$ cat src/rtl/r_burst_arbiter_pkg.sv
// r_arb_pkg: shared state type, default sizes and width helpers
// for the read-side burst arbiter.
package r_arb_pkg;

  typedef enum logic {
    IDLE  = 1'b0,
    BURST = 1'b1
  } r_arb_state_e;

  localparam int DEF_NUM_REQ    = 4;
  localparam int DEF_DATA_WIDTH = 8;
  localparam int DEF_BURST_LEN  = 4;
  localparam int DEF_STALL_MAX  = 8;

  // Index width for n items, never narrower than one bit.
  function automatic int idx_w(input int n);
    return (n > 1) ? $clog2(n) : 1;
  endfunction

  // Width of a counter able to hold 0..max.
  function automatic int cnt_w(input int max);
    return $clog2(max + 1);
  endfunction

endpackage

$ cat src/rtl/r_burst_arbiter_rr_pick.sv
// rr_pick: combinational round-robin picker.
// req/ptr in -> one-hot win (ptr index highest priority), any.
module rr_pick #(
  parameter int N  = 4,
  parameter int PW = 2
) (
  input  logic [N-1:0]  req,
  input  logic [PW-1:0] ptr,
  output logic [N-1:0]  win,
  output logic          any
);

  logic [N-1:0] rot;
  logic [N-1:0] pick;

  // Rotate so ptr lands on bit 0, take the lowest set bit,
  // then rotate the single hit back to its real position.
  assign rot  = N'({req, req} >> ptr);
  assign pick = rot & (~rot + N'(1));
  assign win  = N'(({pick, pick} << ptr) >> N);
  assign any  = |req;

endmodule

$ cat src/rtl/r_burst_arbiter.sv
// r_burst_arbiter: shares the FIFO read port among NUM_REQ consumers.
// Ports: clk_r_i/rst_r_i (sync, active-high), r_empty_i/r_data_i/r_en_o
// to the FIFO; req_i/rdy_i in, gnt_o/valid_o/data_o/last_o out.
module r_burst_arbiter
  import r_arb_pkg::*;
#(
  parameter int NUM_REQ    = DEF_NUM_REQ,
  parameter int DATA_WIDTH = DEF_DATA_WIDTH,
  parameter int BURST_LEN  = DEF_BURST_LEN,
  parameter int STALL_MAX  = DEF_STALL_MAX
) (
  input  logic                  clk_r_i,
  input  logic                  rst_r_i,
  input  logic                  r_empty_i,
  input  logic [DATA_WIDTH-1:0] r_data_i,
  output logic                  r_en_o,
  input  logic [NUM_REQ-1:0]    req_i,
  input  logic [NUM_REQ-1:0]    rdy_i,
  output logic [NUM_REQ-1:0]    gnt_o,
  output logic [NUM_REQ-1:0]    valid_o,
  output logic [DATA_WIDTH-1:0] data_o,
  output logic                  last_o
);

  localparam int PW = idx_w(NUM_REQ);
  localparam int CW = cnt_w(BURST_LEN);
  localparam int SW = cnt_w(STALL_MAX);

  localparam logic [CW-1:0] CNT_LAST   = CW'(BURST_LEN - 1);
  localparam logic [SW-1:0] STALL_LAST = SW'(STALL_MAX - 1);
  localparam logic [PW-1:0] PTR_LAST   = PW'(NUM_REQ - 1);

  r_arb_state_e state_q, state_d;

  logic [NUM_REQ-1:0] gnt_q, gnt_d;
  logic [NUM_REQ-1:0] win;
  logic [NUM_REQ-1:0] valid;
  logic [PW-1:0]      ptr_q, ptr_d;
  logic [PW-1:0]      own, ptr_nxt;
  logic [CW-1:0]      cnt_q, cnt_d;
  logic [SW-1:0]      stall_q, stall_d;

  logic any;
  logic busy;
  logic xfer;
  logic last;
  logic req_own;
  logic stall_hit;
  logic done;

  rr_pick #(
    .N  (NUM_REQ),
    .PW (PW)
  ) u_pick (
    .req (req_i),
    .ptr (ptr_q),
    .win (win),
    .any (any)
  );

  // Outputs are masked while reset is held so no word is popped
  // in the reset cycle itself.
  assign busy  = (state_q == BURST) && !rst_r_i;
  assign valid = (busy && !r_empty_i) ? gnt_q : '0;

  // Masking with the grant keeps the other consumers' req/rdy
  // bits out of every decision taken during a burst.
  assign xfer      = |(valid & rdy_i);
  assign last      = xfer && (cnt_q == CNT_LAST);
  assign req_own   = |(gnt_q & req_i);
  assign stall_hit = r_empty_i && (stall_q == STALL_LAST);
  assign done      = last || (!xfer && !req_own) || stall_hit;

  always_comb begin
    own = '0;
    for (int i = 0; i < NUM_REQ; i++) begin
      if (gnt_q[i]) own = PW'(i);
    end
  end

  assign ptr_nxt = (own == PTR_LAST) ? '0 : own + PW'(1);

  always_ff @(posedge clk_r_i) begin
    if (rst_r_i) begin
      state_q <= IDLE;
      gnt_q   <= '0;
      ptr_q   <= '0;
      cnt_q   <= '0;
      stall_q <= '0;
    end else begin
      state_q <= state_d;
      gnt_q   <= gnt_d;
      ptr_q   <= ptr_d;
      cnt_q   <= cnt_d;
      stall_q <= stall_d;
    end
  end

  always_comb begin
    state_d = state_q;
    gnt_d   = gnt_q;
    ptr_d   = ptr_q;
    cnt_d   = cnt_q;
    stall_d = stall_q;
    unique case (state_q)
      IDLE: begin
        if (any && !r_empty_i) begin
          state_d = BURST;
          gnt_d   = win;
          cnt_d   = '0;
          stall_d = '0;
        end
      end
      BURST: begin
        if (xfer) begin
          cnt_d   = cnt_q + CW'(1);
          stall_d = '0;
        end else if (r_empty_i) begin
          stall_d = stall_q + SW'(1);
        end
        // A not-ready consumer facing data leaves stall as is.
        if (done) begin
          state_d = IDLE;
          gnt_d   = '0;
          ptr_d   = ptr_nxt;
          cnt_d   = '0;
          stall_d = '0;
        end
      end
      default: state_d = IDLE;
    endcase
  end

  assign gnt_o   = gnt_q;
  assign valid_o = valid;
  assign r_en_o  = xfer;
  assign last_o  = last;
  assign data_o  = r_data_i;

endmodule

$ cat config.mk
export PLATFORM = asap7
export DESIGN_NAME = r_burst_arbiter
export DESIGN_NICKNAME = d
export VERILOG_FILES = /design/src/rtl/r_burst_arbiter_pkg.sv /design/src/rtl/r_burst_arbiter_rr_pick.sv /design/src/rtl/r_burst_arbiter.sv
export SDC_FILE = /design/constraint.sdc
export NUM_CORES = 1
export LEC_CHECK = 0
export BUFFER_PORTS_ARGS = -buffer_cell BUFx2_ASAP7_75t_R
export CAP_MARGIN = 20
export CORE_MARGIN = 0.5
export CORE_UTILIZATION = 53
export CORNER = BC
export CTS_BUF_LIST = BUFx4_ASAP7_75t_R BUFx8_ASAP7_75t_R
export DETAILED_ROUTE_END_ITERATION = 7
export PLACE_DENSITY = 0.83
export SETUP_SLACK_MARGIN = 15.0
export SLEW_MARGIN = 10
export SYNTH_ARGS = -nofsm -noshare
export SYNTH_HDL_FRONTEND = slang
export SYNTH_HIERARCHICAL = 1
export SYNTH_MINIMUM_KEEP_SIZE = 0
export SYNTH_SLANG_ARGS = --single-unit
$ cat constraint.sdc
# times in ps, capacitances in fF
create_clock -name clk_r_i -period 280 [get_ports clk_r_i]
set_input_delay 28 -clock clk_r_i [delete_from_list [all_inputs] [get_ports clk_r_i]]
set_output_delay 28 -clock clk_r_i [all_outputs]
set_load 3 [all_outputs]
* Yosys cells after proc, flatten, opt, wreduce, memory -nomap -nowiden
Cells that the tools add are included.
** Cells by class
- Add/subtract/negate cells :: 4
- Equal/unequal tests :: 7
- Shifts and indexed selects :: 2
- Multiplexer cells :: 20
- Bitwise operators :: 5
- Reductions and logical operators :: 19
** Operators by type and width (count)
- two-way mux 4 bit :: 7
- case mux 4 bit (2 select lines) :: 2
- AND 4 bit :: 3
- OR reduction 4 bit :: 3
- two-way mux 3 bit :: 3
- adder 4 x 1 -> 4 bit, second input constant :: 2
- AND reduction 2 bit :: 4
- left shift 8 x 2 -> 8 bit :: 1
- >> shifter 8 x 2 -> 4 bit :: 1
- logical AND 1 bit :: 6
- two-way mux 2 bit :: 3
- case mux 3 bit (2 select lines) :: 1
- equality test 4 x 3 -> 1 bit, second input constant :: 1
- zero test 1 bit :: 4
- != test 4 x 2 -> 1 bit, second input constant :: 1
- NOT 4 bit :: 1
- adder 3 x 1 -> 3 bit, second input constant :: 1
- equality test 3 x 2 -> 1 bit, second input constant :: 1
- two-way mux 1 bit :: 3
- != test 3 x 1 -> 1 bit, second input constant :: 1
- adder 2 x 1 -> 2 bit, second input constant :: 1
- equality test 2 bit, second input constant :: 1
- logical OR 1 bit :: 2
- != test 2 x 1 -> 1 bit, second input constant :: 1
- other kinds (3) :: 3
** Word-level totals
- Bits in registers :: 14
- Bits of input ports :: 19
- Output and inout bits :: 18
- Logic and storage cells :: 62

* Longest topological paths before layout
- Depth in word-level cells :: 12
- Depth in mapped cells :: 8
- Mapped depth without buffers :: 7

* Hierarchy
Netlist, hierarchy kept.
** By module, submodules not included
- r_burst_arbiter :: times used 1, cells each 114, area an instance 12.787 µm², seq. area each 4.082 µm²
- rr_pick :: times used 1, cells each 20, area an instance 2.070 µm², seq. area each 0.000 µm²

* Worst setup path after synthesis
Ideal clock, no wire load.
- Path kind :: reg2reg
- Start point :: reg state_q
- End point :: reg state_q
- Library setup time :: 10.1 ps
- Arrival time :: 206.4 ps
- Data required time :: 269.9 ps
- Slack :: 63.5 ps
- Cell stages (with the launch flop) :: 8
- Buffers on the path :: 1
- Period minus slack after synthesis :: 216.5 ps
- Cell sequence :: DFFHQNx1 > BUFx6f > OR3x2 > OR4x1 > AO21x1 > OA211x2 > OR2x2 > OA211x2
** On the way
- Cells in the longest elaborated chain, start to end :: 11
- Elaborated cells on any way between the ends :: 13
- Classes of those cells :: mux (3); bitwise (2); reduce/logical (8)
** Ends and longest elaborated chain
- start, declared :: RTL line r_burst_arbiter.sv:33 : r_arb_state_e state_q, state_d;
- start signal, assigned :: RTL line r_burst_arbiter.sv:91 : state_q <= state_d;
- logical AND 1 bit :: RTL line r_burst_arbiter.sv:63 : assign busy = (state_q == BURST) && !rst_r_i;
- logical AND 1 bit :: RTL line r_burst_arbiter.sv:64 : assign valid = (busy && !r_empty_i) ? gnt_q : '0;
- two-way mux 4 bit :: RTL line r_burst_arbiter.sv:64
- AND 4 bit :: RTL line r_burst_arbiter.sv:68 : assign xfer = |(valid & rdy_i);
- OR reduction 4 bit :: RTL line r_burst_arbiter.sv:68
- zero test 1 bit :: RTL line r_burst_arbiter.sv:72 : assign done = last || (!xfer && !req_own) || stall_hit;
- logical AND 1 bit :: RTL line r_burst_arbiter.sv:72
- logical OR 1 bit (2 in series) :: RTL line r_burst_arbiter.sv:72
- two-way mux 1 bit :: RTL line r_burst_arbiter.sv:122 : if (done) begin
- case mux 1 bit (2 select lines) (*) :: RTL line r_burst_arbiter.sv:105 : unique case (state_q)
Mark *: on every way between the ends. The rest lies on a longest branch, timed or not.
A chain may end at the register's enable or synchronous reset.

* Worst setup path in the final report
- Start point :: reg state_q
- End point :: out last_o
** On the way
- Cells in the longest elaborated chain, start to end :: 6
** Ends and longest elaborated chain
- logical AND 1 bit :: RTL line r_burst_arbiter.sv:63
- logical AND 1 bit :: RTL line r_burst_arbiter.sv:64
- two-way mux 4 bit :: RTL line r_burst_arbiter.sv:64
- AND 4 bit :: RTL line r_burst_arbiter.sv:68
- OR reduction 4 bit :: RTL line r_burst_arbiter.sv:68
- logical AND 1 bit :: RTL line r_burst_arbiter.sv:69 : assign last = xfer && (cnt_q == CNT_LAST);
- end, declared :: RTL line r_burst_arbiter.sv:22 : output logic last_o
Every way passes these cells.

==> qor.yml <==
power_and_ir_drop:
  p_per_area_nw_per_um2: 10870
  p_comb_share_pct: 25.6
  p_leak_uw: 0.009906
  vdd_drop_max_uv: 4619
  swShare_pct: 29.98
  internal_power_uw: 125.5
  clockPowerShare_pct: 27.8
  p_sw_uw: 53.73
  pwr-share-seq_pct: 46.6
cells_and_area:
  multi_input_area_sq_um: 8.296
  final_cells: 180
  diodes: 0
  final_cell_area_sq_um: 16.49
  fillCellCount: 144
  regArea_sq_um: 4.082
  final_nets: 163
  final_cell_mix: "INVx1, BUFx2, DFFHQNx1"
  final_common_cell: "INVx1"
  drive_gt1_share_pct: 35.21
  layout-area-overhead-vs-synth_pct: 10.99
clocking:
  clockBufferDepth: 2
  cts-root-buf: "BUFx4"
  cts_resized: 0
  cts_sinks: 14
  ctsHoldBuffers: 0
  path_clk_slew_ps: 13
  cts_tree: "done"
  cts_max_level: 1
  cts_made_buffers: 3
  postCtsSetupBuffers: 0
  clock_latency_ps: 37
grt:
  grt_max_degree: 13
  grt_pass1_wl_um: 505
  grt_pass1_vias: 1150
  grt-ovfl-total: 0
  grt_usage_pct: 9.521
place:
  dp_slack_ps: 46.91
  gp_congestion: 0.5074
  placed_area_sq_um: 16.18
  portBuffers: 20
  dpl.cell_count: 177
  dp_hpwl_um: 228.6
drt:
  wirelength_um: 291
  avgViaCountPerCell: 6.844
  drtPass1Iterations: 4
  drtIter0Drc: 45
  vias: 1232
  drc: 0
  ant_nets: 0
  wl_per_cell_um: 1.617
synthesis:
  syn_area_per_cell_sq_um: 0.1109
  synth_cells: 134
  yosysSeqAreaShare_pct: 27.48
  synthesis.area_sq_um: 14.86
  syn-num-nets: 153
  synth_seq_cells: 14
  ys_warn_count: 33
  synth_cell_type_count: 29
timing:
  maxSlewHeadroom_pct: 81.99
  finalHoldViolations: 0
  fin_ws_ps: 47.05
  worstMarginPinSlew_ps: 57.63
  period_share_pct: 83.20
  rsz0062_at_grt: "no"
  max_freq_ghz: 4.293
  skew_ps: 1.259
  maxSlewViolCount: 0
  min_period_ps: 232.9
  setup_tns_ps: 0
  finalSetupViolCount: 0
die:
  start_util_pct: 55.29
  rows: 19
  die_w_um: 6.294
  core_area_sq_um: 26.87
  die-area_sq_um: 39.61
  io-pin-count: 37
  dieHeight_um: 6.294
critical_path:
  startpoint_type: "flop"
  crit_fanout: 9
  critPathTopFamily: "simple AND/OR/NAND/NOR gates"
  arrival_ps: 205
  max_stage_delay_ps: 55
  crit_path_end_kind: "output port"
  worstPathRequired_ps: 252
  path_class: "reg2out"
  crit_chain: "OR3x2 > OR4x1 > AO21x1 > INVx1 > BUFx2"
  critical_path_buf_inv_count: 2
  cpMaxStageDelayCell: "DFFHQNx1"
outcome:
  status: "finished, final reports clean"
worst_hold_path:
  holdCritPathClass: "in2reg"
flow_run:
  maxCapViolations: 0
## stage by stage
stage          hold WS (ps)  power (uW)  utilization, %
2_1_floorplan         41.04       129.1               -
3_3_place_gp          45.33       130.9           60.23
3_5_place_dp          47.14       131.5           60.23
4_1_cts               7.428       179.4           61.37
5_1_grt               7.800       183.5           61.37
6_report              8.252       179.2           61.37
## cell usage after synthesis (all sizes together)
cell / number / area (sq um)
OR4: 4 / 0.4082
BUF: 15 / 1.239
AOI21: 4 / 0.4666
OR2: 4 / 0.3791
OA211: 11 / 1.283
DFFHQN: 14 / 4.082
AO21: 8 / 0.6998
AND2: 3 / 0.2624
INV: 26 / 1.239
OAI21: 4 / 0.4666
AOI22: 2 / 0.2916
AND4: 3 / 0.3062
NOR2: 7 / 0.6124
NAND2: 3 / 0.3208
OA21: 3 / 0.3062
AO32: 6 / 0.6998
AND3: 5 / 0.4374
AO22: 1 / 0.1312
OAI22: 1 / 0.1458
OR3: 7 / 0.6269
NAND3: 1 / 0.1604
AO221: 2 / 0.2916
## per-layer routing
| metal | vias up | wire length (um) | global-route usage, % |
|---|---|---|---|
| M3 | 94 | 139 | 18.41 |
| M5 | 2 | 15 | 3.188 |
| M6 | 0 | 0 | 0.1695 |
| M1 | 477 | - | - |
| M4 | 28 | 40 | 4.442 |
| M2 | 631 | 95 | 20.44 |
| M7 | - | 0 | 0 |
## worst paths after layout
kind,endpoint,slack [ps],startpoint,cells past startpoint
min,stall_q[2]$_SDFFE_PP0P_,8,rst_r_i,2
min reg2reg,stall_q[1]$_SDFFE_PP0P_,48,stall_q[1]$_SDFFE_PP0P_,3
max,last_o,47,state_q$_SDFF_PP0_,5
max reg2reg,state_q$_SDFF_PP0_,52,state_q$_SDFF_PP0_,6
## sequential cells by signal (all words and copies together) (netlist names)
name     count
gnt_o        4
stall_q      4
state_q      1
ptr_q        2
cnt_q        3
## final cells by class
| cell class | count | area share, % |
|---|---|---|
| Tap cell | 38 | 6.720 |
| Timing Repair Buffer | 20 | 8.842 |
| Multi-Input combinational cell | 79 | 50.31 |
| Clock buffer | 3 | 1.857 |
| Sequential cell | 14 | 24.76 |
| Inverter | 26 | 7.515 |
## kinds of logic after synthesis
group / share of synthesized area (%)
buffers and inverters: 16.68
AO/OA/AOI/OAI: 32.19
AND/OR/NAND/NOR: 23.65
flip-flops: 27.48
## worst register-to-register path, delay by kind of cell, from the launching register on
kind	cells	stage delay, ps
simple gates	3	93
compound gates	3	80
flops	1	55
## power by group through the flow
stage,Sequential [uW],Clock [uW],Combinational [uW]
final,83.5,49.9,45.9
after global routing,83.7,51.9,48.0
after CTS,83.4,50.2,45.8
after detailed placement,85.9,0,45.7
after global placement,85.7,0,45.1
after floorplan,84.4,0,44.7
Power figures use the tool's default switching activity.
